$ cat config.mk
export PLATFORM = asap7
export DESIGN_NAME = dtm_dmi_ctrl
export DESIGN_NICKNAME = d
export VERILOG_FILES = /design/src/rtl/dtm_pkg.sv /design/src/rtl/dtm_shift_reg.sv /design/src/rtl/dtm_dmi_ctrl.sv
export SDC_FILE = /design/constraint.sdc
export NUM_CORES = 1
export LEC_CHECK = 0
export BUFFER_PORTS_ARGS = -buffer_cell BUFx4_ASAP7_75t_R
export CORE_ASPECT_RATIO = 0.9
export CORE_MARGIN = 1
export CORE_UTILIZATION = 50
export CORNER = BC
export CTS_CLUSTER_DIAMETER = 15
export CTS_CLUSTER_SIZE = 20
export DETAILED_ROUTE_END_ITERATION = 8
export PLACE_DENSITY_LB_ADDON = 0.25
export SETUP_SLACK_MARGIN = 5.0
export SLEW_MARGIN = 20
export SYNTH_ARGS = -nofsm -noshare
export SYNTH_HDL_FRONTEND = slang
export SYNTH_SLANG_ARGS = --single-unit
export TNS_END_PERCENT = 1
$ cat constraint.sdc
# times in ps, capacitances in fF
create_clock -name tck_i -period 190 [get_ports tck_i]
set_clock_uncertainty 15 [all_clocks]
set_input_delay 0 -clock tck_i [delete_from_list [all_inputs] [get_ports tck_i]]
set_output_delay 0 -clock tck_i [all_outputs]
set_load 2 [all_outputs]
$ cat src/rtl/dtm_pkg.sv
// dtm_pkg: shared types and constants for the JTAG debug transport module.
//   - DMI op encodings, DMI status encodings
//   - DTMCS register layout
//   - DMI access FSM states
//   - DTM version constant
package dtm_pkg;

    localparam logic [3:0] DtmVersion = 4'd1;

    typedef enum logic [1:0] {
        DmiNop   = 2'd0,
        DmiRead  = 2'd1,
        DmiWrite = 2'd2
    } dmi_op_e;

    typedef enum logic [1:0] {
        DmiOk     = 2'd0,
        DmiFailed = 2'd2,
        DmiBusy   = 2'd3
    } dmi_status_e;

    typedef struct packed {
        logic [13:0] zero1;
        logic        dmihardreset;
        logic        dmireset;
        logic        zero0;
        logic [2:0]  idle;
        logic [1:0]  dmistat;
        logic [5:0]  abits;
        logic [3:0]  version;
    } dtmcs_t;

    typedef enum logic [1:0] {
        StIdle,
        StReq,
        StWait
    } dmi_state_e;

endpackage

$ cat src/rtl/dtm_shift_reg.sv
// dtm_shift_reg: JTAG data register shift stage.
//   clk_i/rst_ni  : TCK and asynchronous active-low reset
//   clear_i       : synchronous clear, wins over capture/shift
//   capture_i     : parallel load of capture_data_i
//   shift_i       : shift right, tdi_i enters at the MSB
//   q_o           : full register contents (used on update)
//   tdo_o         : register LSB
module dtm_shift_reg #(
    parameter int unsigned Width = 32
) (
    input  logic             clk_i,
    input  logic             rst_ni,
    input  logic             clear_i,
    input  logic             capture_i,
    input  logic             shift_i,
    input  logic             tdi_i,
    input  logic [Width-1:0] capture_data_i,
    output logic [Width-1:0] q_o,
    output logic             tdo_o
);

    logic [Width-1:0] sr_q, sr_d;

    always_comb begin
        sr_d = sr_q;
        if (clear_i) begin
            sr_d = '0;
        end else if (capture_i) begin
            sr_d = capture_data_i;
        end else if (shift_i) begin
            sr_d = {tdi_i, sr_q[Width-1:1]};
        end
    end

    always_ff @(posedge clk_i or negedge rst_ni) begin
        if (!rst_ni) begin
            sr_q <= '0;
        end else begin
            sr_q <= sr_d;
        end
    end

    assign q_o   = sr_q;
    assign tdo_o = sr_q[0];

endmodule

$ cat src/rtl/dtm_dmi_ctrl.sv
// dtm_dmi_ctrl: DMI access controller of the JTAG DTM (TCK domain).
// Owns the DTMCS and DMI data registers, turns DMI update-DR into a
// valid/ready request/response transaction and keeps sticky dmistat.
//   tck_i, trst_ni          : clock, asynchronous active-low reset
//   dmi_clear_i             : TAP Test-Logic-Reset (hard reset)
//   capture_i/shift_i/update_i, tdi_i : TAP DR strobes and serial input
//   dtmcs_select_i/dtmcs_tdo_o, dmi_select_i/dmi_tdo_o : DR select / LSB
//   dmi_req_*               : request channel toward the debug module
//   dmi_resp_*              : response channel from the debug module
//   dmi_hardreset_o         : one-cycle pulse on hard reset
// Build option: define DTM_DMI_HARDRESET_EN to honour DTMCS.dmihardreset
// (bit 17) and drive dmi_hardreset_o; otherwise bit 17 is ignored and the
// pulse output is tied low.
module dtm_dmi_ctrl
    import dtm_pkg::*;
#(
    parameter int unsigned AddrWidth  = 7,
    parameter int unsigned IdleCycles = 1
) (
    input  logic                 tck_i,
    input  logic                 trst_ni,
    input  logic                 dmi_clear_i,
    input  logic                 capture_i,
    input  logic                 shift_i,
    input  logic                 update_i,
    input  logic                 tdi_i,
    input  logic                 dtmcs_select_i,
    output logic                 dtmcs_tdo_o,
    input  logic                 dmi_select_i,
    output logic                 dmi_tdo_o,
    output logic                 dmi_req_valid_o,
    input  logic                 dmi_req_ready_i,
    output logic [AddrWidth-1:0] dmi_req_addr_o,
    output logic [31:0]          dmi_req_data_o,
    output logic [1:0]           dmi_req_op_o,
    input  logic                 dmi_resp_valid_i,
    output logic                 dmi_resp_ready_o,
    input  logic [31:0]          dmi_resp_data_i,
    input  logic [1:0]           dmi_resp_op_i,
    output logic                 dmi_hardreset_o
);

    localparam int unsigned DmiWidth = AddrWidth + 34;

    dmi_state_e           state_q, state_d;
    logic [1:0]           dmistat_q, dmistat_d;
    logic [AddrWidth-1:0] addr_q, addr_d;
    logic [31:0]          data_q, data_d;
    logic [1:0]           op_q, op_d;

    logic                 dtmcs_cap, dtmcs_upd, dmi_cap, dmi_upd;
    logic                 completing, busy_now;
    dtmcs_t               dtmcs_cap_data;
    logic [31:0]          dtmcs_sr;
    logic [DmiWidth-1:0]  dmi_sr, dmi_cap_data;
    logic [1:0]           upd_op;

    assign dtmcs_cap = capture_i & dtmcs_select_i;
    assign dtmcs_upd = update_i  & dtmcs_select_i;
    assign dmi_cap   = capture_i & dmi_select_i;
    assign dmi_upd   = update_i  & dmi_select_i;
    assign upd_op    = dmi_sr[1:0];

    always_comb begin
        dtmcs_cap_data         = '0;
        dtmcs_cap_data.version = DtmVersion;
        dtmcs_cap_data.abits   = 6'(AddrWidth);
        dtmcs_cap_data.dmistat = dmistat_q;
        dtmcs_cap_data.idle    = 3'(IdleCycles);
    end

`ifdef DTM_DMI_HARDRESET_EN
    logic hardreset_q, hardreset_d;
    logic unused_dtmcs;
    assign unused_dtmcs = ^{dtmcs_sr[31:18], dtmcs_sr[15:0]};
`else
    logic unused_dtmcs;
    assign unused_dtmcs = ^{dtmcs_sr[31:17], dtmcs_sr[15:0]};
`endif

    // Evaluation order matters: a response completing this cycle is applied
    // first, so a coincident DMI capture sees the FSM as Idle and samples the
    // post-completion data/dmistat; hard-reset sources are applied last.
    always_comb begin
        state_d    = state_q;
        dmistat_d  = dmistat_q;
        addr_d     = addr_q;
        data_d     = data_q;
        op_d       = op_q;
        completing = 1'b0;
`ifdef DTM_DMI_HARDRESET_EN
        hardreset_d = 1'b0;
`endif

        unique case (state_q)
            StReq: begin
                if (dmi_req_ready_i) state_d = StWait;
            end
            StWait: begin
                if (dmi_resp_valid_i) begin
                    completing = 1'b1;
                    state_d    = StIdle;
                    if (op_q == DmiRead) data_d = dmi_resp_data_i;
                    if (dmistat_d == 2'd0) dmistat_d = dmi_resp_op_i;
                end
            end
            default: ;
        endcase

        busy_now = (state_q != StIdle) && !completing;

        if (dmi_cap && busy_now && (dmistat_d == 2'd0)) dmistat_d = DmiBusy;
        dmi_cap_data = {addr_q, data_d, dmistat_d};

        if (dmi_upd && (dmistat_d == 2'd0)) begin
            if (busy_now) begin
                dmistat_d = DmiBusy;
            end else if ((upd_op == DmiRead) || (upd_op == DmiWrite)) begin
                addr_d  = dmi_sr[DmiWidth-1:34];
                data_d  = dmi_sr[33:2];
                op_d    = upd_op;
                state_d = StReq;
            end
        end

        if (dtmcs_upd) begin
            if (dtmcs_sr[16]) dmistat_d = '0;
`ifdef DTM_DMI_HARDRESET_EN
            if (dtmcs_sr[17]) begin
                dmistat_d   = '0;
                state_d     = StIdle;
                hardreset_d = 1'b1;
            end
`endif
        end

        if (dmi_clear_i) begin
            dmistat_d = '0;
            state_d   = StIdle;
`ifdef DTM_DMI_HARDRESET_EN
            hardreset_d = 1'b1;
`endif
        end
    end

    always_ff @(posedge tck_i or negedge trst_ni) begin
        if (!trst_ni) begin
            state_q   <= StIdle;
            dmistat_q <= '0;
            addr_q    <= '0;
            data_q    <= '0;
            op_q      <= '0;
        end else begin
            state_q   <= state_d;
            dmistat_q <= dmistat_d;
            addr_q    <= addr_d;
            data_q    <= data_d;
            op_q      <= op_d;
        end
    end

`ifdef DTM_DMI_HARDRESET_EN
    always_ff @(posedge tck_i or negedge trst_ni) begin
        if (!trst_ni) begin
            hardreset_q <= 1'b0;
        end else begin
            hardreset_q <= hardreset_d;
        end
    end
    assign dmi_hardreset_o = hardreset_q;
`else
    assign dmi_hardreset_o = 1'b0;
`endif

    dtm_shift_reg #(.Width(32)) u_dtmcs_sr (
        .clk_i          (tck_i),
        .rst_ni         (trst_ni),
        .clear_i        (dmi_clear_i),
        .capture_i      (dtmcs_cap),
        .shift_i        (shift_i & dtmcs_select_i),
        .tdi_i          (tdi_i),
        .capture_data_i (dtmcs_cap_data),
        .q_o            (dtmcs_sr),
        .tdo_o          (dtmcs_tdo_o)
    );

    dtm_shift_reg #(.Width(DmiWidth)) u_dmi_sr (
        .clk_i          (tck_i),
        .rst_ni         (trst_ni),
        .clear_i        (dmi_clear_i),
        .capture_i      (dmi_cap),
        .shift_i        (shift_i & dmi_select_i),
        .tdi_i          (tdi_i),
        .capture_data_i (dmi_cap_data),
        .q_o            (dmi_sr),
        .tdo_o          (dmi_tdo_o)
    );

    assign dmi_req_valid_o  = (state_q == StReq);
    assign dmi_resp_ready_o = (state_q == StWait);
    assign dmi_req_addr_o   = addr_q;
    assign dmi_req_data_o   = data_q;
    assign dmi_req_op_o     = op_q;

endmodule

== Word-level counts from Yosys, hierarchy flattened ==
Index checks and enable logic that the tools add are counted.
Widths: inputs -> output; s select.

* Register bits: 118
* Latch bits: 0
* RAM bits: 0
* ROM bits: 0
* Input bits: 45
* Output and inout port bits: 46
* Word-level logic and storage cells: 62
* Memories kept: 0

* Add/subtract/negate cells: 0
* Multiply operators: 0
* Div/mod/pow operators: 0
* Order comparisons: 0
* Eq/ne operators: 5
* Shift-type cells: 0
* Multiplexer cells: 30
* Bitwise logic cells: 7
* Reduce and logical (&&, ||, !) cells: 13

{| class="wikitable"
|+ Operator list
! kind !! number
|-
| $mux 32 || 9
|-
| $mux 41 || 3
|-
| $mux 2 || 15
|-
| $and 1x1->1 || 6
|-
| $eq 2x1->1 const B || 3
|-
| $logic_not 2->1 || 3
|-
| $reduce_bool 3->1 || 2
|-
| $eq 2x2->1 const B || 2
|-
| $logic_and 1x1->1 || 4
|-
| $pmux 2 s2 || 1
|-
| $reduce_and 3->1 || 1
|-
| $mux 1 || 2
|-
| $reduce_bool 2->1 || 1
|-
| $logic_not 1->1 || 1
|-
| $logic_or 1x1->1 || 1
|-
| $not 1->1 || 1
|}

== Depth between registers and ports, before layout ==
* Depth after elaboration: 13
* Gate-level depth with buffers: 7
* Depth with buffers taken out: 5

== Hierarchy ==
Synthesis repeated with hierarchy kept, for this count alone.

* Cells, all modules: 751
* Area total of the unflattened synthesis: 105.238 µm²

{| class="wikitable"
|+ By module, submodules not included
! module !! times used !! cells each !! area an instance (µm²) !! seq. area each (µm²)
|-
| dtm_dmi_ctrl || 1 || 340 || 47.020 || 17.059
|-
| dtm_shift_reg (u_dmi_sr) || 1 || 230 || 32.718 || 15.542
|-
| dtm_shift_reg (u_dtmcs_sr) || 1 || 181 || 25.500 || 12.131
|}

== Least setup slack after synthesis ==
No wires, ideal clock.

* Kind: reg-to-reg
* Start point: register dmistat_q[0]
* End point: register data_q[17] (netlist: dmi_req_data_o[17])
* Library setup time: 15.1 ps
* Data arrival time: 180.4 ps
* Data required time: 159.9 ps
* Slack: -20.5 ps
* Stages on the path, launching flop included: 8
* Buffers on the path: 2
* Clock period less this slack: 210.5 ps
* Path through: DFFASRHQNx1 -> AND5x1 -> NAND2x1 -> AO21x1 -> BUFx6f -> BUFx12f -> OA211x2 -> AOI21x1

* Longest elaborated chain between the ends: 10

{| class="wikitable"
|+ Ends and longest elaborated chain
! item !! line !! text
|-
| start, declared || dtm_dmi_ctrl.sv:46 || <nowiki>logic [1:0] dmistat_q, dmistat_d;</nowiki>
|-
| start signal, assigned || dtm_dmi_ctrl.sv:155 || <nowiki>dmistat_q <= dmistat_d;</nowiki>
|-
| $logic_not 2->1 || dtm_dmi_ctrl.sv:104 || <nowiki>if (dmistat_d == 2'd0) dmistat_d = dmi_resp_op_i;</nowiki>
|-
| $mux 2 || dtm_dmi_ctrl.sv:104 ||
|-
| $mux 2 || dtm_dmi_ctrl.sv:100 || <nowiki>if (dmi_resp_valid_i) begin</nowiki>
|-
| $mux 2 * || dtm_dmi_ctrl.sv:95 || <nowiki>unique case (state_q)</nowiki>
|-
| $logic_not 2->1 || dtm_dmi_ctrl.sv:112 || <nowiki>if (dmi_cap && busy_now && (dmistat_d == 2'd0)) dmistat_d = DmiBusy;</nowiki>
|-
| $logic_and 1x1->1 || dtm_dmi_ctrl.sv:112 ||
|-
| $mux 2 * || dtm_dmi_ctrl.sv:112 ||
|-
| $logic_not 2->1 * || dtm_dmi_ctrl.sv:115 || <nowiki>if (dmi_upd && (dmistat_d == 2'd0)) begin</nowiki>
|-
| $logic_and 1x1->1 * || dtm_dmi_ctrl.sv:115 ||
|-
| $mux 32 * || dtm_dmi_ctrl.sv:115 ||
|-
| via data_d[17] || dtm_dmi_ctrl.sv:48 || <nowiki>logic [31:0] data_q, data_d;</nowiki>
|-
| end signal, assigned || dtm_dmi_ctrl.sv:157 || <nowiki>data_q <= data_d;</nowiki>
|-
| end, declared || dtm_dmi_ctrl.sv:48 ||
|}

The timed path passes the listed nets; every way through them passes the cells marked *.
A chain may end at the register's enable or synchronous reset.

== Worst setup path after layout ==
* Start point: register state_q[0]
* End point: register u_dmi_sr.sr_q[8] (netlist: u_dmi_sr.q_o[8])

* Longest elaborated chain between the ends: 4

{| class="wikitable"
|+ Ends and longest elaborated chain
! item !! line !! text
|-
| start, declared || dtm_dmi_ctrl.sv:45 || <nowiki>dmi_state_e state_q, state_d;</nowiki>
|-
| start signal, assigned || dtm_dmi_ctrl.sv:148 || <nowiki>state_q <= StIdle;</nowiki>
|-
| start signal, assigned || dtm_dmi_ctrl.sv:154 || <nowiki>state_q <= state_d;</nowiki>
|-
| $eq 2x2->1 || dtm_dmi_ctrl.sv:95 ||
|-
| $mux 32 || dtm_dmi_ctrl.sv:95 ||
|-
| $mux 41 || dtm_shift_reg.sv:28 || <nowiki>end else if (capture_i) begin</nowiki>
|-
| $mux 41 || dtm_shift_reg.sv:26 || <nowiki>if (clear_i) begin</nowiki>
|-
| end signal, assigned || dtm_shift_reg.sv:39 || <nowiki>sr_q <= sr_d;</nowiki>
|-
| end, declared || dtm_shift_reg.sv:22 || <nowiki>logic [Width-1:0] sr_q, sr_d;</nowiki>
|}

No other way between the ends.

==> results_tabular.tex <==
\begin{tabular}{lr}
\hline
Metric & Value \\
\hline
\multicolumn{2}{l}{\textbf{Route}} \\
Initial drt markers & 167 \\
Remaining antenna violation count & 0 \\
Vias per Instance & 6.55 \\
WL/cell & 1.80 um \\
Number of design rule violations left after detail routing & 0 \\
Detailed-routing iteration count for the pre-antenna-repair pass & 4 \\
Total wirelength of the detailed-routed design & 1.97 mm \\
Via count & 7152 \\
\multicolumn{2}{l}{\textbf{Logic synthesis}} \\
Cell area after technology mapping & 88.0 um2 \\
Cell type contributing the most total cell area after synthesis & DFFASRHQNx1\_ASAP7\_75t\_R \\
Total of warnings raised by yosys & 1 \\
Most repeated cell in the gate-level netlist after synthesis & DFFASRHQNx1\_ASAP7\_75t\_R \\
Primary FF master, synth & DFFASRHQNx1\_ASAP7\_75t\_R \\
Number of distinct library cells after synthesis & 26 \\
Mean cell area of the mapped netlist & 0.146 um2 \\
Share of the synthesized area in the top cell type & 50.9\% \\
Post-synthesis instance total & 603 \\
Leading cell types by count after synthesis & DFFASRHQNx1\_ASAP7\_75t\_R (118), AO21x1\_ASAP7\_75t\_R (81), INVx1\_ASAP7\_75t\_R (70), NAND2x1\_ASAP7\_75t\_R (47) \\
Share of the yosys chip area belonging to registers & 50.9\% \\
Post-synthesis async set-or-reset flop share & 100\% \\
Synth Register Bits & 118 \\
Leading post-synthesis cells by cell area & DFFASRHQNx1\_ASAP7\_75t\_R (51\%), AO21x1\_ASAP7\_75t\_R (8.1\%), OA211x2\_ASAP7\_75t\_R (4.9\%) \\
\multicolumn{2}{l}{\textbf{Clocking}} \\
H-tree depth reported by CTS & 4 \\
Clock Root Buffer & BUFx4\_ASAP7\_75t\_R \\
Clock network latency to the later pin of the worst-skew pair & 62 ps \\
Clock Tree Buf Depth & 2 \\
Clock tree from TritonCTS & done \\
Sinks on the clock net & 118 \\
Clock transition at the registers of the reported paths & 10 ps \\
TritonCTS Buffers & 17 \\
\multicolumn{2}{l}{\textbf{Setup path}} \\
Worst setup SP type & flip-flop \\
Data arrival time of the worst path & 229 ps \\
CP max stage delay & 42 ps \\
Ordered cell list for the critical path & BUFx3, BUFx3, AND5x2, BUFx6f, OA21x2, AO21x1 \\
Crit path capture type & flip-flop \\
Category of cells accounting for the largest share of critical-path delay & buffers and inverters \\
Most prevalent standard cell on the critical path & BUFx3\_ASAP7\_75t\_R \\
Worst Path Max Fanout & 22 \\
Endpoint required time on the critical path & 220 ps \\
Worst path slowest cell & DFFASRHQNx1\_ASAP7\_75t\_R \\
CP bufs+invs & 3 \\
Critical path start-end classification & reg -> reg \\
\multicolumn{2}{l}{\textbf{GRT}} \\
First-pass GRT wire length & 3.22 mm \\
Vias in the first global route & 6727 \\
Total gr overflow & 0 \\
Largest net degree at the start of global routing & 51 \\
Gr usage total & 10.5\% \\
\multicolumn{2}{l}{\textbf{Floorplanning}} \\
Die extent in y & 14.6 um \\
Die Width & 16.0 um \\
Starting utilization of the core area & 50.8\% \\
I/O pin count & 91 \\
Total core area & 173 um2 \\
Number of rows in the core area & 46 \\
DIE AREA & 233 um2 \\
\multicolumn{2}{l}{\textbf{STA}} \\
Worst Slack Setup Final & -8.93 ps \\
Final hold violations & 0 \\
Total Neg Setup Slack & -358 ps \\
Setup repair after global routing missed its margin & yes \\
Fmax & 5030 MHz \\
Least-Margin Pin Slew & 87.5 ps \\
\# setup viols final & 67 \\
Final-layout worst hold slack & 2.83 ps \\
Shortest period the worst path allows & 199 ps \\
Period Utilization, post-route & 105\% \\
Tightest slew margin relative to the limit & 72.7\% \\
Final max-slew violation count & 0 \\
\multicolumn{2}{l}{\textbf{Run}} \\
Max\_cap viols & 0 \\
\multicolumn{2}{l}{\textbf{Cells and area}} \\
Post-route standard cell area excluding fillers & 123 um2 \\
Share of post-route cells with drive strength above 1 & 43.6\% \\
Total number of nets in the final design & 1037 \\
Fill cell count & 788 \\
Layout overhead on the synthesized area & 39.9\% \\
Number of antenna repair diodes & 0 \\
\multicolumn{2}{l}{\textbf{Power and ir drop}} \\
Overall power after layout & 2.64 mW \\
Cell Pwr Density & 21500 nW/um2 \\
Lkg Pwr & 67.4 nW \\
Maximum VDD drop & 0.00953 V \\
\multicolumn{2}{l}{\textbf{Place}} \\
Count of input and output buffers & 89 \\
DP HPWL & 1.24 mm \\
Last weighted congestion value of the routability-driven placer & 0.557 \\
Cell area after placement & 106 um2 \\
Setup slack at placement & -12.9 ps \\
\multicolumn{2}{l}{\textbf{Run status}} \\
Violations in the final reports & setup timing \\
Outcome & complete, but fails checks \\
\multicolumn{2}{l}{\textbf{Hold path}} \\
Class of the worst hold path & in -> reg \\
\hline
\end{tabular}
==> kinds of logic (layout without fill, tap and decap cells) <==
logic type / count (synthesis) / after routing / synth area share, %
compound gates: 215 / 216 / 25.7
simple gates: 154 / 154 / 15.7
flops: 118 / 118 / 50.9
buf+inv: 113 / 392 / 7.43
other cells: 2 / 119 / 0.0995
xor+xnor: 1 / 1 / 0.182
==> worst paths after layout <==
check | from | cells past startpoint | slack [ps] | endpoint
min | dmi_resp_op_i[1] | 6 | 3 | dmi_req_op_o[1]
max reg2reg | state_q[0] | 6 | -9 | u_dmi_sr.q_o[8]
max | state_q[0] | 6 | -9 | u_dmi_sr.q_o[8]
min reg2reg | u_dtmcs_sr.q_o[4] | 1 | 23 | u_dtmcs_sr.q_o[4]
max in group asynchronous | trst_ni | 7 | 119 | u_dmi_sr.q_o[29]
min in group asynchronous | trst_ni | 7 | 12 | u_dmi_sr.q_o[2]
==> layout make-up <==
| cell class | instances | area (um2) | share of cell area [%] |
|---|---|---|---|
| multi-input combinational | 371 | 36.9 | 30.0 |
| clock inverter | 3 | 0.219 | 0.178 |
| tap | 92 | 2.68 | 2.18 |
| tie | 119 | 5.21 | 4.23 |
| timing repair buffer | 294 | 25.7 | 20.9 |
| clock buffer | 24 | 4.46 | 3.63 |
| inverter | 71 | 3.13 | 2.55 |
| sequential | 118 | 44.7 | 36.4 |
==> power by group <==
group | internal, mW | switching [mW] | leakage, nW | total, mW
clock network | 0.654 | 0.368 | 4.32 | 1.02
logic | 0.419 | 0.341 | 50.8 | 0.760
registers | 0.784 | 0.0771 | 12.3 | 0.861
==> metrics by stage <==
stage                     std cells  utilization, %
after floorplan                 720               -
after global placement          898            61.1
after detailed placement        898            61.1
after CTS                      1089            70.8
after global routing           1092            71.1
final                          1092            71.1
==> flip-flops by register name (all words and copies together) (netlist names) <==
name and cells:
dmi_req_addr_o 7, dmi_req_op_o 2, u_dtmcs_sr.q_o 32, dmistat_q 2, dmi_req_data_o 32, u_dmi_sr.q_o 41, state_q 2
==> layer usage <==
layer | global-route usage (%) | wire length [um] | vias up
M7 | 0 | 0 | -
M6 | 0 | 0 | 0
M5 | 2.35 | 52 | 0
M4 | 3.08 | 197 | 69
M3 | 22.0 | 1000 | 466
M2 | 23.7 | 715 | 3936
M1 | - | - | 2681
==> cell usage in the layout, fill, tap and decap left out, types with 4 or more instances in the layout <==
cell                     count
BUFx2_ASAP7_75t_R          166
DFFASRHQNx1_ASAP7_75t_R    118
TIEHIx1_ASAP7_75t_R        118
BUFx4_ASAP7_75t_R           88
AO21x1_ASAP7_75t_R          80
INVx1_ASAP7_75t_R           69
NAND2x1_ASAP7_75t_R         46
OA211x2_ASAP7_75t_R         37
OA21x2_ASAP7_75t_R          37
OAI21x1_ASAP7_75t_R         32
OR3x1_ASAP7_75t_R           29
OR2x2_ASAP7_75t_R           28
NOR2x1_ASAP7_75t_R          27
BUFx3_ASAP7_75t_R           25
BUFx6f_ASAP7_75t_R          18
OAI22x1_ASAP7_75t_R         16
BUFx10_ASAP7_75t_R          16
AND3x1_ASAP7_75t_R          13
AOI21x1_ASAP7_75t_R         12
AND2x2_ASAP7_75t_R           4
==> what timing repair did <==
item	CTS	global route
setup buffers	0	2
setup endpoints to repair	76	76
pin swaps	18	13
endpoints found under the hold margin	236	0
hold buffers	162	0
gates cloned	2	1
resized for setup	4	9
==> tightest hold or removal path, cell delays in order <==
cell	delay, ps
BUFx2_ASAP7_75t_R	10
BUFx4_ASAP7_75t_R	17
OR3x1_ASAP7_75t_R	17
AOI21x1_ASAP7_75t_R	14
AND2x2_ASAP7_75t_R	19
AO21x1_ASAP7_75t_R	13
Note: power is estimated with default switching activity, not from simulation.
